===== src/rtl/pipe_hazard_ctrl.sv =====
// Pipeline control: boot/halt FSM, stall/flush/bubble merge across stages and a
// sticky watchdog on long consecutive stall runs.
module pipe_hazard_ctrl #(
    parameter int NSTAGE   = 5,
    parameter int WDOG_W   = 16,
    parameter int WDOG_MAX = 50000
) (
    input  logic              clk,
    input  logic              rst,
    input  logic              enter_i,
    input  logic              halt_req_i,
    input  logic [NSTAGE-1:0] stall_req_i,
    input  logic [NSTAGE-1:0] flush_req_i,
    output logic [NSTAGE-1:0] stall_o,
    output logic [NSTAGE-1:0] flush_o,
    output logic [NSTAGE-1:0] bubble_o,
    output logic              inited_o,
    output logic              halted_o,
    output logic              stall_timeout_o
);

    typedef enum logic [1:0] {S_BOOT, S_RUN, S_HALT} state_e;

    localparam logic [WDOG_W-1:0] WMAX = WDOG_W'(WDOG_MAX);

    state_e            state_q;
    logic              e1_q, e2_q;
    logic              inited_q, halted_q, timeout_q, timeout_d;
    logic [WDOG_W-1:0] wdog_q, wdog_d;
    logic              rise;

    logic [NSTAGE-1:0] stall_v, flush_v, bubble_v;
    logic              sseen, fseen;

    assign rise = e1_q & ~e2_q;

    always_ff @(posedge clk) begin
        if (rst) begin
            state_q   <= S_BOOT;
            e1_q      <= 1'b0;
            e2_q      <= 1'b0;
            inited_q  <= 1'b0;
            halted_q  <= 1'b0;
            timeout_q <= 1'b0;
            wdog_q    <= '0;
        end else begin
            e1_q      <= enter_i;
            e2_q      <= e1_q;
            timeout_q <= timeout_d;
            wdog_q    <= wdog_d;
            case (state_q)
                S_BOOT: if (rise) begin
                    state_q  <= S_RUN;
                    inited_q <= 1'b1;
                end
                // halt_req has priority; a rise in RUN is simply ignored
                S_RUN: if (halt_req_i) begin
                    state_q  <= S_HALT;
                    halted_q <= 1'b1;
                end
                S_HALT: if (rise) begin
                    state_q  <= S_RUN;
                    halted_q <= 1'b0;
                end
                default: state_q <= S_BOOT;
            endcase
        end
    end

    always_comb begin
        wdog_d    = wdog_q;
        timeout_d = timeout_q;
        if (state_q == S_RUN) begin
            if (|stall_req_i) begin
                if (wdog_q != WMAX) wdog_d = wdog_q + 1'b1;
            end else begin
                wdog_d = '0;
            end
        end
        if (wdog_d == WMAX) timeout_d = 1'b1;
    end

    // Scan from the oldest stage down: a stall propagates to every younger stage,
    // and a flush kills everything younger than an unstalled requester.
    always_comb begin
        stall_v  = '0;
        flush_v  = '0;
        bubble_v = '0;
        sseen    = 1'b0;
        fseen    = 1'b0;
        for (int i = NSTAGE - 1; i >= 0; i--) begin
            sseen      = sseen | stall_req_i[i];
            stall_v[i] = sseen;
        end
        for (int i = 1; i < NSTAGE; i++) bubble_v[i] = stall_v[i-1] & ~stall_v[i];
        for (int i = NSTAGE - 1; i >= 0; i--) begin
            flush_v[i] = fseen;
            fseen      = fseen | (flush_req_i[i] & ~stall_v[i]);
        end
    end

    always_comb begin
        if (state_q == S_RUN) begin
            stall_o  = stall_v & ~flush_v;
            flush_o  = flush_v;
            bubble_o = bubble_v;
        end else begin
            stall_o  = '1;
            flush_o  = '0;
            bubble_o = '0;
        end
    end

    assign inited_o        = inited_q;
    assign halted_o        = halted_q;
    assign stall_timeout_o = timeout_q;

endmodule


===== config.mk =====
export PLATFORM = asap7
export DESIGN_NAME = pipe_hazard_ctrl
export DESIGN_NICKNAME = d
export VERILOG_FILES = /design/src/rtl/pipe_hazard_ctrl.sv
export SDC_FILE = /design/constraint.sdc
export NUM_CORES = 1
export LEC_CHECK = 0
export BUFFER_PORTS_ARGS = -buffer_cell BUFx2_ASAP7_75t_R
export CAP_MARGIN = 15
export CORE_MARGIN = 1
export CORE_UTILIZATION = 45
export CORNER = WC
export DETAILED_ROUTE_END_ITERATION = 7
export PLACE_DENSITY_LB_ADDON = 0.2
export SYNTH_ARGS = -nofsm -noshare
export SYNTH_HDL_FRONTEND = slang
export SYNTH_SLANG_ARGS = --single-unit

===== constraint.sdc =====
# times in ps, capacitances in fF
create_clock -name clk -period 710 [get_ports clk]
set_input_delay 142 -clock clk [delete_from_list [all_inputs] [get_ports clk]]
set_output_delay 142 -clock clk [all_outputs]
set_load 5 [all_outputs]

# Word level (Yosys, flattened, before mapping)
# Cells that the tools add are included.
dict set report classes {
  n_addsub 1
  eq_ne 7
  muxes 12
  n_bitwise 23
  n_reduce_logical 7
}
# cell count
set op_table {}
lappend op_table {{two-way mux 16 bit} 3}
lappend op_table {{adder 16 x 1 -> 16 bit (second input constant)} 1}
lappend op_table {{equality test 16 bit (second input constant)} 1}
lappend op_table {{!= test 16 bit (second input constant)} 1}
lappend op_table {{two-way mux 5 bit} 2}
lappend op_table {{AND 1 bit} 9}
lappend op_table {{bitwise OR 1 bit} 7}
lappend op_table {{AND 5 bit} 1}
lappend op_table {{NOT 1 bit} 5}
lappend op_table {{NOT 4 -> 5 bit} 1}
lappend op_table {{OR reduction 5 bit} 1}
lappend op_table {{two-way mux 2 bit} 2}
lappend op_table {{two-way mux 4 bit} 1}
lappend op_table {{!= test 2 bit (second input constant)} 2}
lappend op_table {{one-hot mux 2 bit (2 select lines)} 1}
lappend op_table {{AND reduction 2 bit} 2}
lappend op_table {{AND reduction 3 bit} 1}
lappend op_table {{equality test 2 x 1 -> 1 bit (second input constant)} 1}
lappend op_table {{equality test 2 bit (second input constant)} 1}
lappend op_table {{zero test 2 bit} 1}
lappend op_table {{two-way mux 1 bit} 2}
lappend op_table {{!= test 2 x 1 -> 1 bit (second input constant)} 1}
lappend op_table {{one-hot mux 1 bit (2 select lines)} 1}
lappend op_table {{nonzero test 2 bit} 1}
lappend op_table {{OR reduction 2 bit} 1}
dict set report word_totals {
  regBits 23
  out_inout_bits 18
}

# Longest topological paths before layout
# Gate-level depths: netlist of run 1.
dict set report depth {
  word_depth 9
  depth_mapped 9
}

# Least setup slack after synthesis of run 1
# Ideal clock, no wire load.
dict set report synth_timing {
  path_type {flip-flop to output port}
  startpoint {register state_q[0]}
  endpoint {output stall_o[2]}
  t_arrival_ps 498.5
  setup_slack_ps 69.5
  path_stages_with_launch 9
  cell_sequence {DFFHQNx1 INVx1 NAND2x1 NOR2x1 INVx1 NOR2x1 OA21x2 BUFx2 AOI21x1}
}
dict set report synth_between {
  elab_chain_cells 2
}
# item line
set synth_rtl {}
lappend synth_rtl {{from (decl)} 26} ;# state_e state_q;
lappend synth_rtl {{from (signal assigned)} 39} ;# state_q <= S_BOOT;
lappend synth_rtl {{from (signal assigned)} 53} ;# state_q <= S_RUN;
lappend synth_rtl {{from (signal assigned)} 58} ;# state_q <= S_HALT;
lappend synth_rtl {{equality test 2 x 1 -> 1 bit} 103} ;# if (state_q == S_RUN) begin
lappend synth_rtl {{two-way mux 5 bit} 103}
lappend synth_rtl {{to (decl)} 14} ;# output logic [NSTAGE-1:0] stall_o,
# Every way passes these cells.

# Worst setup path in the final report of run 1
# Same ends and word-level chain as after synthesis.

==> results.md, run 1 <==
- Hold-fix buffers, CTS: 0
- Die W: 8.722 um
- Distinct cells, synth: 33
- CP arrival: roughly 500 ps
- Ranking of synthesized cells by area: DFFHQNx1 (33%), AND2x2 (5.6%), AND3x1 (5.2%), NOR2x1 (5.2%), INVx1 (4.9%)
- 1st-pass router iterations: 2
- Clock transition at path regs: 60 ps
- Clk Latency, worst-skew pair: 72 ps
- CTS Buf Count: 3
- Setup crit end kind: output pin
- Critical path startpoint: state_q[0]
- PnR worst setup slack: 65.26 ps
- Final Hold Viols: 0
- Core Region: 43.39 um^2
- Slew headroom: 0.5939
- Vias in the first global route: 1,420
- Critical path fanouts, max: 7
- Share of layout cells above drive strength 1: 0.3822
- Ports: 32
- Hold_sp: e1_q
- Startpoint Class: register
- H-Tree Depth: 1
- Post-CTS Setup Repair Bufs: 0
- First-pass GRT wire length: 597 um
- Post-synth top area share: 0.3297
- Crit path kind: register to output pin
- Number of DRC markers in iteration 0: 21
- Wire length per cell: 1.490 um
- Longest Clk Path Bufs: 2
- Reg2reg start: wdog_q[5]
- Final hold slack: between 80 and 90 ps
- Total Routing Usage GR: 0.05946
- Area Growth Syn to Fin: 13.55%
- Setup TNS: 0 ps
- Maximum vdd drop: 0.0006966 V
- Buffers on Ports: 28
- Mapped Cells: 169
- P per Cell Area: 2227 nW/um^2
- Register area share after synthesis: 0.3297
- Post-layout nets: 206
- Hold crit path type: register to register
- RSZ-0062 raised after global routing: no
- Cell taking the most area after synthesis: DFFHQNx1
- Max Cap Violations: 0
- DR vias: 1,462
- CTS tree: done
- Ys Warns: 1
- Yosys reg bits: 23
- Final ANT Viol Nets: 0
- Post-place setup slack: 152.7 ps
- Row Count: 24
- Initial Util: 0.4687
- Mapped Area: 20.34 um^2
- Largest net degree at the start of global routing: 14
- Diodes inserted: 0
- Final Max Slew Viols: 0
- Final Skew: 7.221 ps
- Slew @ Worst Pin: between 100 and 150 ps
- Detailed placement HPWL: 293.8 um
- Drc violations: 0
- Max Fclk: 1551 MHz
- CTS Root Cell: BUFx2
- Drt via density: 6.117
- GP Congestion: ~0.52
- Finish-stage setup viols: 0
- Fin crit share: 0.9081
- Post-synthesis area per instance: about 0.12 um^2
- Total Wirelength: about 360 um
- Clock Sink Count: 23
- # placed instances: 235
- Status: completed
- Cts repair resizes: 0
- Grt ovf: 0
- Leakage: 303.9 nW
- Total die area: 76.07 um^2
- Finished Layout Cells: 239
- Final min period: 644.7 ps
- Worst Path Required: roughly 570 ps
- Die height: 8.722 um
==> cells by family (layout without fill, tap and decap cells) <==
logic type	Yosys count	after routing	synth area share
and+or+nand+nor	80	80	0.3806
buffers and inverters	34	55	0.09964
AOI/OAI and AO/OA	24	24	0.1312
DFF	23	23	0.3297
xor gates and xnor gates	7	7	0.05663
other	1	2	0.002151
==> final cells by class <==
type,count,area (um^2)
clock buffers,4,0.2916
fillers,238,20.30
multi-input cells,111,11.56
inverters,23,1.006
repair buffers,28,2.041
flip-flops and latches,23,6.707
tie cells,2,0.08748
well taps,48,1.400
==> worst paths after layout <==
kind | slack (ps) | to | cells past startpoint
max reg2reg | 153 | stall_timeout_o | 6
max | 65 | stall_o[2] | 8
min reg2reg | 84 | e2_q | 1
min | 84 | e2_q | 1
==> worst max-delay path, stage by stage (launching register included) <==
cell and delay (ps):
DFFHQNx1 115, INVx1 37, NAND2x1 39, NOR2x1 50, INVx1 48, NOR2x1 30
OA21x2 45, AOI21x1 19, BUFx2 46
==> stage by stage <==
step / util / instance area, um^2 / total power, W
final: 0.5323 / 23.09 / 0.00005144
after global placement: 0.5255 / 22.80 / 0.00003923
after global routing: 0.5323 / 23.09 / 0.00005281
after floorplan: - / 20.38 / 0.00003753
after detailed placement: 0.5255 / 22.80 / 0.00003931
after CTS: 0.5323 / 23.09 / 0.00005177
==> metal layers <==
metal / vias to the layer above / global-route usage / wire length [um]
M6: 0 / 0 / 0
M7: - / 0 / 0
M1: 609 / - / -
M4: 21 / 0.02574 / 36
M3: 77 / 0.1148 / 162
M5: 0 / 0.02132 / 15
M2: 755 / 0.1280 / 141
==> flip-flops by register name (all words and copies together) (netlist names) <==
register,flops
e2_q,1
stall_timeout_o,1
wdog_q,16
halted_o,1
e1_q,1
inited_o,1
state_q,2
==> where the power goes <==
| part | switching, W | internal, W |
|---|---|---|
| logic | 0.00000384 | 0.00000273 |
| clock network | 0.00000898 | 0.00000448 |
| registers | 0.000000509 | 0.0000306 |
| total | 0.0000133 | 0.0000378 |
==> cell usage after synthesis <==
library cell  count
TIELOx1           1
INVx1            23
BUFx3             2
BUFx2             6
OA21x2            7
BUFx5             1
AND2x2           13
OA22x2            2
OR5x1             2
AND3x1           12
OR2x4             1
DFFHQNx1         23
AND3x2            1
OAI22x1           1
AND4x2            1
OR3x1             8
AND4x1            2
XNOR2x2           4
NAND2x1           7
OAI21x1           6
AOI21x1           2
OR2x2             3
XNOR2x1           2
OR4x2             7
AO32x1            1
AND5x1            3
OR4x1             5
OA211x2           1
AO21x1            4
NOR3x1            3
XOR2x2            1
NOR2x1           12
BUFx6f            2
==> cells in the final DEF (no fill, tap or decap) <==
cell and n:
XNOR2x1 2, OR4x1 5, INVx1 23, AND2x2 13, NOR3x1 3, OA21x2 7
AOI21x1 2, OR2x2 3, AND4x1 2, AND3x1 12, XOR2x2 1, OR3x1 8
OA22x2 2, BUFx2 32, AND3x2 1, NAND2x1 7, DFFHQNx1 23, XNOR2x2 4
OR2x4 1, NOR2x1 12, OAI21x1 6, TIELOx1 2, OA211x2 1, OR4x2 7
AO32x1 1, OR5x1 2, AO21x1 4, AND4x2 1, AND5x1 3, OAI22x1 1
(Power assumes the default switching activity.)
==> run 2: changes to the inputs <==
==> constraint.sdc (replaced) <==
# times in ps, capacitances in fF
create_clock -name clk -period 751 [get_ports clk]
set_input_delay 150.2 -clock clk [delete_from_list [all_inputs] [get_ports clk]]
set_output_delay 150.2 -clock clk [all_outputs]
set_load 5 [all_outputs]
==> run 2 against run 1 <==
Die area unchanged. Sequential power is 5% lower. Global-route usage up 0.26 points. Sequential share of layout area fell by 0.16 points. Register-to-register slack improved by 38 ps. Total power up 1.7%. Largest power group unchanged. Cell count did not move. Critical path depth stayed put. Cell area rose by 0.57%. Hold slack better by 1.6 ps. Via count fell by 1.1%.
==> results.md, run 2 (same netlist as run 1, synthesis figures left out) <==
- Largest net degree at the start of global routing: 14
- Commonest non-fill, non-tap cell in the layout: BUFx2
- Worst Path Required: 601 ps
- Clk Latency, worst-skew pair: 73 ps
- Startpoint Class: register
- Most frequent cells in the layout: BUFx2 (31), INVx1 (23), DFFHQNx1 (23), AND2x2 (13)
- Number of DRC markers in iteration 0: 19
- Critical path fanouts, max: 7
- CP peak stage delay: 119 ps
- 1st-pass router iterations: 2
- Core Util, Final: 0.5353
- P per Cell Area: 2253 nW/um^2
- Share of layout cells above drive strength 1: 0.3822
- Buffers & Inverters on Critical Path: 3
- Post-CTS Setup Repair Bufs: 0
- Hold crit path type: register to register
- Final min period: 658.5 ps
- Drt via density: 6.050
- Grt ovf: 0
- GP Congestion: 0.5182
- M3 wire len: 164 um
- Slew @ Worst Pin: between 100 and 150 ps
- Setup crit end kind: output pin
- Largest register by flop count: wdog_q
- Wire length per cell: between 1.5 and 2 um
- Total Wirelength: 370 um
- Initial Util: 0.4687
- Tot Pwr: 0.00005233 W
- PnR worst setup slack: 92.50 ps
- First-pass GRT wire length: 621 um
- Core Region: approximately 43 um^2
- Vias in the first global route: ~1,500
- Row Count: 24
- Ports: 32
- Diodes inserted: 0
- Detailed placement HPWL: 302.1 um
- Max FFs per register: 16
- Longest Clk Path Bufs: 2
- Finish-stage setup viols: 0
- Final Hold Viols: 0
- Top flop regs: wdog_q (16), state_q (2)
- Status: completed
- Drc violations: 0
- Total Routing Usage GR: 0.06203
- CP arrival: 508 ps
- Top delay family on crit path: buffers and inverters
- Total die area: about 76 um^2
- Crit path kind: register to output pin
- Cts repair resizes: 0
- Final Max Slew Viols: 0
- H-Tree Depth: 1
- Hold-fix buffers, CTS: 0
- Fin crit share: 0.8768
- Setup TNS: 0 ps
- Max Cap Violations: 0
- Worst path slowest cell: DFFHQNx1
- Final ANT Viol Nets: 0
- Post-layout nets: 206
- Area Growth Syn to Fin: 14.19%
- CTS Root Cell: BUFx2
- CTS tree: done
- Design Area, Final: 23.23 um^2
- Clock transition at path regs: 64 ps
- M4 WL post-DR: 23 um
- M2 WL: 160 um
- Final Skew: ~7.4 ps
- DR vias: 1,446
- Die height: 8.722 um
- RSZ-0062 raised after global routing: no
- Buffers on Ports: 28
- Clock Sink Count: 23
- Post-place setup slack: ~190 ps
- Crit-path cells: INVx1 -> NAND2x1 -> NOR2x1 -> INVx1 -> NOR2x1 -> OA21x2 -> AOI21x1 -> BUFx2
- Max Fclk: 1519 MHz
- Fill count: 261
- Die W: ~8.7 um
- Leakage: 307.2 nW
- Slew headroom: 0.6008
- Maximum vdd drop: 0.0005992 V
- CTS Buf Count: 3
- Placed Area: 22.80 um^2
[run 2: power breakdown]
group	internal [W]	switching, W	total (W)
clock network	0.00000762	0.00000877	0.0000164
registers	0.0000289	0.000000501	0.0000295
logic	0.00000258	0.00000363	0.00000645
total	0.0000391	0.0000129	0.0000523
[run 2: path summary, 6_finish.rpt]
check,startpoint,endpoint,slack [ps],cells after the start
setup reg to reg,wdog_q[5],stall_timeout_o,191,6
setup / recovery,state_q[0],stall_o[2],93,8
hold / removal,e1_q,e2_q,86,1
hold reg to reg,e1_q,e2_q,86,1
[run 2: through the flow]
stage               hold slack, ps  instances
finish                       86.03        239
global route                 89.57        239
CTS                          85.16        239
detailed placement           85.67        235
global placement             85.08        235
floorplan                    81.47        170
[run 2: metal layers]
| metal | GRT usage | share of wire | vias to the layer above |
|---|---|---|---|
| M1 | - | - | 608 |
| M2 | 0.1383 | 0.43 | 758 |
| M3 | 0.1144 | 0.44 | 57 |
| M4 | 0.02306 | 0.062 | 23 |
| M5 | 0.02806 | 0.057 | 0 |
| M6 | 0 | 0 | 0 |
| M7 | 0 | 0 | - |
[run 2: final cells by class]
| class | instances | area, um^2 | share of cell area |
|---|---|---|---|
| sequential | 23 | 6.707 | 0.2888 |
| tie | 2 | 0.08748 | 0.003766 |
| clock buffer | 4 | 0.4228 | 0.01820 |
| inverter | 23 | 1.006 | 0.04331 |
| multi-input combinational | 111 | 11.56 | 0.4978 |
| tap | 48 | 1.400 | 0.06026 |
| timing repair buffer | 28 | 2.041 | 0.08788 |
